File: src/rtl/bin_to_bcd_seq_if.sv
// Handshake and result bundle between a binary value source and the
// sequential BCD converter.
interface bin_to_bcd_seq_if #(
   parameter int BIN_W  = 8,
   parameter int DIGITS = 3
);
   logic                  start;
   logic [BIN_W-1:0]      binIn;
   logic                  busy;
   logic                  done;
   logic [4*DIGITS-1:0]   bcdOut;
   logic                  ovf;

   modport master (
      output start, binIn,
      input  busy, done, bcdOut, ovf
   );

   modport slave (
      input  start, binIn,
      output busy, done, bcdOut, ovf
   );
endinterface

File: src/rtl/bin_to_bcd_seq.sv
// Shift-and-add-3 binary-to-BCD converter, one iteration per clock.
// Results saturate to all 9s when the value does not fit in DIGITS digits.
module bin_to_bcd_seq #(
   parameter int BIN_W  = 8,
   parameter int DIGITS = 3
) (
   input logic               clk,
   input logic               rstN,
   bin_to_bcd_seq_if.slave   bus
);

   localparam int BCD_W = 4 * DIGITS;
   localparam int CNT_W = $clog2(BIN_W + 1);

   if ((BIN_W < 1) || (BIN_W > 16) || (DIGITS < 1) || (DIGITS > 5)) begin : g_bad_params
      $error("bin_to_bcd_seq: BIN_W must be 1..16 and DIGITS 1..5");
   end

   typedef enum logic {IDLE, SHIFT} state_t;

   state_t             state_q, state_d;
   logic [BIN_W-1:0]   shift_q, shift_d, shift_sh;
   logic [BCD_W-1:0]   scratch_q, scratch_d, scratch_sh, adj;
   logic [BCD_W-1:0]   bcd_q, bcd_d;
   logic [CNT_W-1:0]   cnt_q, cnt_d;
   logic               sticky_q, sticky_d;
   logic               ovf_q, ovf_d;
   logic               done_q, done_d;
   logic               shift_out;

   // Digits are adjusted independently; a digit >= 5 never exceeds 4'hC after +3.
   always_comb begin
      adj = '0;
      for (int i = 0; i < DIGITS; i++) begin
         adj[4*i +: 4] = (scratch_q[4*i +: 4] >= 4'd5) ? scratch_q[4*i +: 4] + 4'd3
                                                        : scratch_q[4*i +: 4];
      end
      {shift_out, scratch_sh} = {adj, shift_q[BIN_W-1]};
      shift_sh = shift_q << 1;
   end

   always_comb begin
      // NOTE: every variable gets a default first so no path can infer a latch.
      state_d   = state_q;
      shift_d   = shift_q;
      scratch_d = scratch_q;
      cnt_d     = cnt_q;
      sticky_d  = sticky_q;
      bcd_d     = bcd_q;
      ovf_d     = ovf_q;
      done_d    = 1'b0;

      case (state_q)
         IDLE: begin
            if (bus.start) begin
               shift_d   = bus.binIn;
               scratch_d = '0;
               sticky_d  = 1'b0;
               cnt_d     = CNT_W'(BIN_W);
               state_d   = SHIFT;
            end
         end
         SHIFT: begin
            shift_d   = shift_sh;
            scratch_d = scratch_sh;
            sticky_d  = sticky_q | shift_out;
            cnt_d     = cnt_q - CNT_W'(1);
            if (cnt_q == CNT_W'(1)) begin
               state_d = IDLE;
               done_d  = 1'b1;
               ovf_d   = sticky_d;
               bcd_d   = sticky_d ? {DIGITS{4'h9}} : scratch_sh;
            end
         end
         default: state_d = IDLE;
      endcase
   end

   // NOTE: sequential state uses non-blocking assignments only.
   always_ff @(posedge clk or negedge rstN) begin
      if (!rstN) begin
         state_q   <= IDLE;
         shift_q   <= '0;
         scratch_q <= '0;
         cnt_q     <= '0;
         sticky_q  <= 1'b0;
         bcd_q     <= '0;
         ovf_q     <= 1'b0;
         done_q    <= 1'b0;
      end else begin
         state_q   <= state_d;
         shift_q   <= shift_d;
         scratch_q <= scratch_d;
         cnt_q     <= cnt_d;
         sticky_q  <= sticky_d;
         bcd_q     <= bcd_d;
         ovf_q     <= ovf_d;
         done_q    <= done_d;
      end
   end

   assign bus.busy   = (state_q == SHIFT);
   assign bus.done   = done_q;
   assign bus.bcdOut = bcd_q;
   assign bus.ovf    = ovf_q;

endmodule

File: src/flat_wrapper.sv
// flat-port wrapper written by rule: the top's interface ports become plain ports
module bin_to_bcd_seq_flat 
#(
   parameter int BIN_W  = 8,
   parameter int DIGITS = 3
)
  (clk, rstN, bus_start, bus_binIn, bus_busy, bus_done, bus_bcdOut, bus_ovf);
  bin_to_bcd_seq_if #(.BIN_W(BIN_W), .DIGITS(DIGITS)) bus_i ();
  input logic clk;
  input logic rstN;
  input wire logic [$bits(bus_i.start)-1:0] bus_start;
  input wire logic [$bits(bus_i.binIn)-1:0] bus_binIn;
  output wire logic [$bits(bus_i.busy)-1:0] bus_busy;
  output wire logic [$bits(bus_i.done)-1:0] bus_done;
  output wire logic [$bits(bus_i.bcdOut)-1:0] bus_bcdOut;
  output wire logic [$bits(bus_i.ovf)-1:0] bus_ovf;
  assign bus_i.start = bus_start;
  assign bus_i.binIn = bus_binIn;
  assign bus_busy = bus_i.busy;
  assign bus_done = bus_i.done;
  assign bus_bcdOut = bus_i.bcdOut;
  assign bus_ovf = bus_i.ovf;
  bin_to_bcd_seq #(.BIN_W(BIN_W), .DIGITS(DIGITS)) u_core (.clk(clk), .rstN(rstN), .bus(bus_i));
endmodule
File: config.mk
export PLATFORM = ihp-sg13g2
export DESIGN_NAME = bin_to_bcd_seq_flat
export DESIGN_NICKNAME = d
export VERILOG_FILES = /design/src/rtl/bin_to_bcd_seq_if.sv /design/src/rtl/bin_to_bcd_seq.sv /design/src/flat_wrapper.sv
export SDC_FILE = /design/constraint.sdc
export NUM_CORES = 1
export LEC_CHECK = 0
export BUFFER_PORTS_ARGS = -buffer_cell sg13g2_buf_2
export CORE_UTILIZATION = 52
export DETAILED_ROUTE_END_ITERATION = 16
export PLACE_DENSITY = 0.75
export SETUP_SLACK_MARGIN = 0.5
export SKIP_LAST_GASP = 1
export SYNTH_ARGS = -nofsm -noshare
export SYNTH_HDL_FRONTEND = slang
export SYNTH_SLANG_ARGS = --single-unit
File: constraint.sdc
create_clock -name clk -period 2.15 [get_ports clk]
set_clock_uncertainty 0.05 [all_clocks]
set_input_delay 0.215 -clock clk [delete_from_list [all_inputs] [get_ports clk]]
set_output_delay 0.215 -clock clk [all_outputs]
set_load 0.005 [all_outputs]
Word-level counts from Yosys, hierarchy flattened. Index checks and enable logic that the tools add are counted.

Flip-flop bits (word level): 40. Bits of input ports: 11. Output and inout port bits: 15. Word-level logic and storage cells: 37.

Add/subtract/negate cells: 4. $lt $le $gt $ge: 3. Equal/unequal tests: 2. Multiplexer cells: 17. Bitwise logic cells: 2. Reduce and logical (&&, ||, !) cells: 1.

Operators with widths (count): $mux W12 (2); $pmux W12 S2 (1); $mux W4 (4); $pmux W8 S2 (1); $add A4 B2 Y4 const B (3); $ge A4 B3 Y1 const B (3); $mux W8 (1); $pmux W4 S2 (1); $mux W1 (5); $eq A4 B1 Y1 const B (1); $pmux W1 S2 (2); $sub A4 B1 Y4 const B (1); $ne A2 B2 Y1 const B (1); $reduce_and A2 Y1 (1); $not A1 Y1 (1); $or A1 B1 Y1 (1).

Depth between registers and ports, before layout.
Depth in word-level cells: 4. Mapped depth: 6. Depth with buffers taken out: 5.

Least setup slack after synthesis. No wires, ideal clock.

Path kind: register to register. Start point: reg u_core.state_q, in the netlist u_core.bus.busy. End point: reg u_core.bcd_q[10], in the netlist u_core.bus.bcdOut[10]. Library setup time: 0.119 ns. Data arrival time: 0.711 ns. Data required time: 1.981 ns. Slack: 1.270 ns. Stages on the path, launching flop included: 6. Buffers on the path: 3. Period minus slack after synthesis: 0.880 ns. Path through: dfrbpq_1 -> buf_8 -> nand4_1 -> buf_4 -> buf_8 -> a21o_1.

Cells in the longest elaborated chain, start to end: 1.

RTL lines: from (decl) (line bin_to_bcd_seq.sv:21) `state_t state_q, state_d;`; from (signal assigned) (line bin_to_bcd_seq.sv:91) `state_q <= state_d;`; $reduce_and A2 Y1 (no source line); to (signal assigned) (line bin_to_bcd_seq.sv:87) `bcd_q <= '0;`; to (signal assigned) (line bin_to_bcd_seq.sv:96) `bcd_q <= bcd_d;`; to (decl) (line bin_to_bcd_seq.sv:24) `logic [BCD_W-1:0] bcd_q, bcd_d;`.

No other way between the ends. A chain may end at the register's enable or synchronous reset.

Worst setup path in the final report.
Start point: reg u_core.state_q, in the netlist u_core.bus.busy. End point: reg u_core.scratch_q[1].

Cells in the longest elaborated chain, start to end: 2. Elaborated cells on any way between the ends: 3. Classes of those cells: 1 x eq/ne; 1 x mux; 1 x bitwise.

RTL lines: $not A1 Y1 (line bin_to_bcd_seq.sv:53) `case (state_q)`; $pmux W12 S2 / $ne A2 B2 Y1 (equally long branches); to (signal assigned) (line bin_to_bcd_seq.sv:93) `scratch_q <= scratch_d;`; to (decl) (line bin_to_bcd_seq.sv:23) `logic [BCD_W-1:0] scratch_q, scratch_d, scratch_sh, adj;`.

Several ways; a longest one is shown, not always the timed one.

==> flow_summary.ini <==
[outcome]
status = complete, no violations

[place]
dp_hpwl_um = 4270
gp_congestion = 0.475
port_buffers = 25
dpl.cell_count = 251

[power]
p_switching_mw = 0.690
comb_power_share_pct = 27.4
p_int_mw = 1.88
power_frac_seq_pct = 60.6
swShare_pct = 26.8
vdd.ir_drop.worst_mv = 4.16
p_leak_nw = 177
power_density_nw_per_um2 = 649
clockPowerShare_pct = 12.0

[yosys]
synth_cells = 217
synth_nets = 228
yosysSeqAreaShare_pct = 54.7
synth-seq-cells = 40
netlist_area_um2 = 3590
synth_warnings = 1
ys_top_cells_by_area = dfrbpq_1 (55%), o21ai_1 (7.1%), nand2_1 (4.9%)
yosysUniqueCellTypes = 27
synth_top_area_cell = dfrbpq_1
synth_top_cell_area_share_pct = 54.7
syn-mean-instance-area_um2 = 16.5

[timing]
min_period_ns = 1.36
setup_viol = 0
slew_violations = 0
tightest_slew_ns = 0.413
hold_violations = 0
tns_ns = 0
fmax_ghz = 0.733
fanout_violations = 0
rsz0062_at_grt = false
fin_crit_sh_pct = 63.4
maxSlewHeadroom_pct = 83.5

[global_route]
first_global_vias = 1638
antenna_found_initial = 0
grt_pass1_wl_um = 9880
gr-usage-all-layers_pct = 6.43
grt.overflow.total = 0
grt_max_degree = 9

[floorplanning]
dieArea_um2 = 13900
coreArea_um2 = 6550
die_h_um = 118
die_w_um = 118
start_util_pct = 54.7
ioPinCount = 26
rows = 21
nWellTaps = 0

[worst_setup_path]
crit_path_start = u_core.bus.busy
cp_max_fo = 8
worstPathArrival_ns = 1.41
regToRegStartpoint = u_core.bus.busy
setup.worst_path.class = reg -> reg
start_kind = flip-flop
worstPathRequired_ns = 2.20
critPathCaptureType = flip-flop

[finish]
syn2layout_area_growth_pct = 10.4
stdcell_count = 260
final_cell_mix = dfrbpq_1 (40), o21ai_1 (28), buf_2 (25)
drive_above_1_share_pct = 15.8
mostFrequentLayoutCell = dfrbpq_1
nets = 273
antenna_cells = 0

[route]
drtIter0Drc = 61
firstDrtPassIters = 4
drc = 0
wl_um = 5760
wl_per_cell_um = 22.2
vias_per_cell = 5.87
dr_total_vias = 1527
ant_nets = 0

[clocking]
cts-resized-gates = 0
post-cts-setup-buffer-count = 0
clockRootBuffer = buf_4
htreeDepth = 3
cts-buffers-inserted = 9
cts.hold.buffers_added = 0
clockBufferDepth = 2
cts.clk_slew.worst_paths_ns = 0.04
cts_tree = done
clock_latency_ns = 0.22
clkSinkCount = 40

[min_path]
holdCritPathClass = in -> reg
min_from = bus_binIn[0]

[run]
max-cap-violations = 0
layout make-up:
class / count / area, um2
Clock buffer: 9 / 131
Inverter: 17 / 109
Sequential cell: 40 / 1960
Multi-Input combinational cell: 150 / 1400
Fill cell: 366 / 2590
Timing Repair Buffer: 44 / 365
worst max-delay path, cell delays in order (launching register included):
cell	delay, ns
dfrbpq_1	0.21
buf_1	0.15
buf_1	0.20
inv_2	0.10
buf_1	0.15
buf_1	0.15
nor3_1	0.10
o21ai_1	0.08
o21ai_1	0.04
Yosys cell counts:
| master | number |
|---|---|
| dfrbpq_1 | 40 |
| o21ai_1 | 28 |
| nand2_1 | 24 |
| a21oi_1 | 19 |
| nor2_1 | 19 |
| inv_1 | 14 |
| and2_1 | 10 |
| a22oi_1 | 8 |
| nand3_1 | 8 |
| nor2b_1 | 8 |
| a21o_1 | 6 |
| buf_2 | 5 |
| nor3_1 | 5 |
| mux2_1 | 4 |
| buf_1 | 2 |
| buf_8 | 2 |
| inv_2 | 2 |
| nand2b_1 | 2 |
| or2_1 | 2 |
| xnor2_1 | 2 |
| buf_4 | 1 |
| inv_8 | 1 |
| mux2_2 | 1 |
| nand2_2 | 1 |
| nand4_1 | 1 |
| nor2_2 | 1 |
| nor4_2 | 1 |
metrics by stage:
step | hold WS (ns) | power [mW] | util, % | setup WS [ns] | cell area [um2]
after floorplan | 0.210 | 2.05 | - | 1.27 | 3590
after global placement | 0.220 | 2.25 | 58.4 | 0.869 | 3830
after detailed placement | 0.227 | 2.27 | 58.4 | 0.797 | 3830
after CTS | 0.104 | 2.59 | 60.4 | 0.780 | 3960
after global routing | 0.105 | 2.75 | 60.4 | 0.675 | 3960
final | 0.111 | 2.57 | 60.4 | 0.786 | 3960
final timing paths:
path	depth (start not counted)	slack [ns]	to
setup reg to reg	8	0.79	u_core.scratch_q[1]
hold reg to reg	2	0.23	u_core.bus.bcdOut[5]
setup / recovery	8	0.79	u_core.scratch_q[1]
max in group asynchronous	3	1.37	u_core.bus.bcdOut[1]
min in group asynchronous	1	0.13	u_core.scratch_q[10]
hold / removal	3	0.11	u_core.shift_q[0]
state kept, by name, indices dropped and copies added (netlist names):
name,count
u_core.bus.bcdOut,12
u_core.scratch_q,12
u_core.shift_q,8
u_core.cnt_q,4
u_core.bus.busy,1
u_core.bus.done,1
u_core.bus.ovf,1
u_core.sticky_q,1
power groups by stage:
| stage | registers (mW) | logic (mW) | clock network [mW] |
|---|---|---|---|
| after floorplan | 1.53 | 0.520 | 0 |
| after global placement | 1.56 | 0.686 | 0 |
| after detailed placement | 1.57 | 0.698 | 0 |
| after CTS | 1.56 | 0.711 | 0.319 |
| after global routing | 1.58 | 0.806 | 0.355 |
| final | 1.56 | 0.703 | 0.310 |
layer usage:
metal | GRT usage (%) | up-vias | wire, um
Metal1 | - | 846 | -
Metal2 | 16.6 | 667 | 3100
Metal3 | 9.92 | 14 | 2590
Metal4 | 0 | 0 | 66
Metal5 | 0 | - | 0
cell families (layout without fill, tap and decap cells):
group           count (synthesis)  in the layout  synth area share (%)
xor+xnor                        2              2                 0.810
buf+inv                        27             70                  6.43
flops                          40             40                  54.7
simple gates                   82             82                  19.1
mux                             5              5                  2.58
compound gates                 61             61                  16.4
Note: power is estimated with default switching activity, not from simulation.
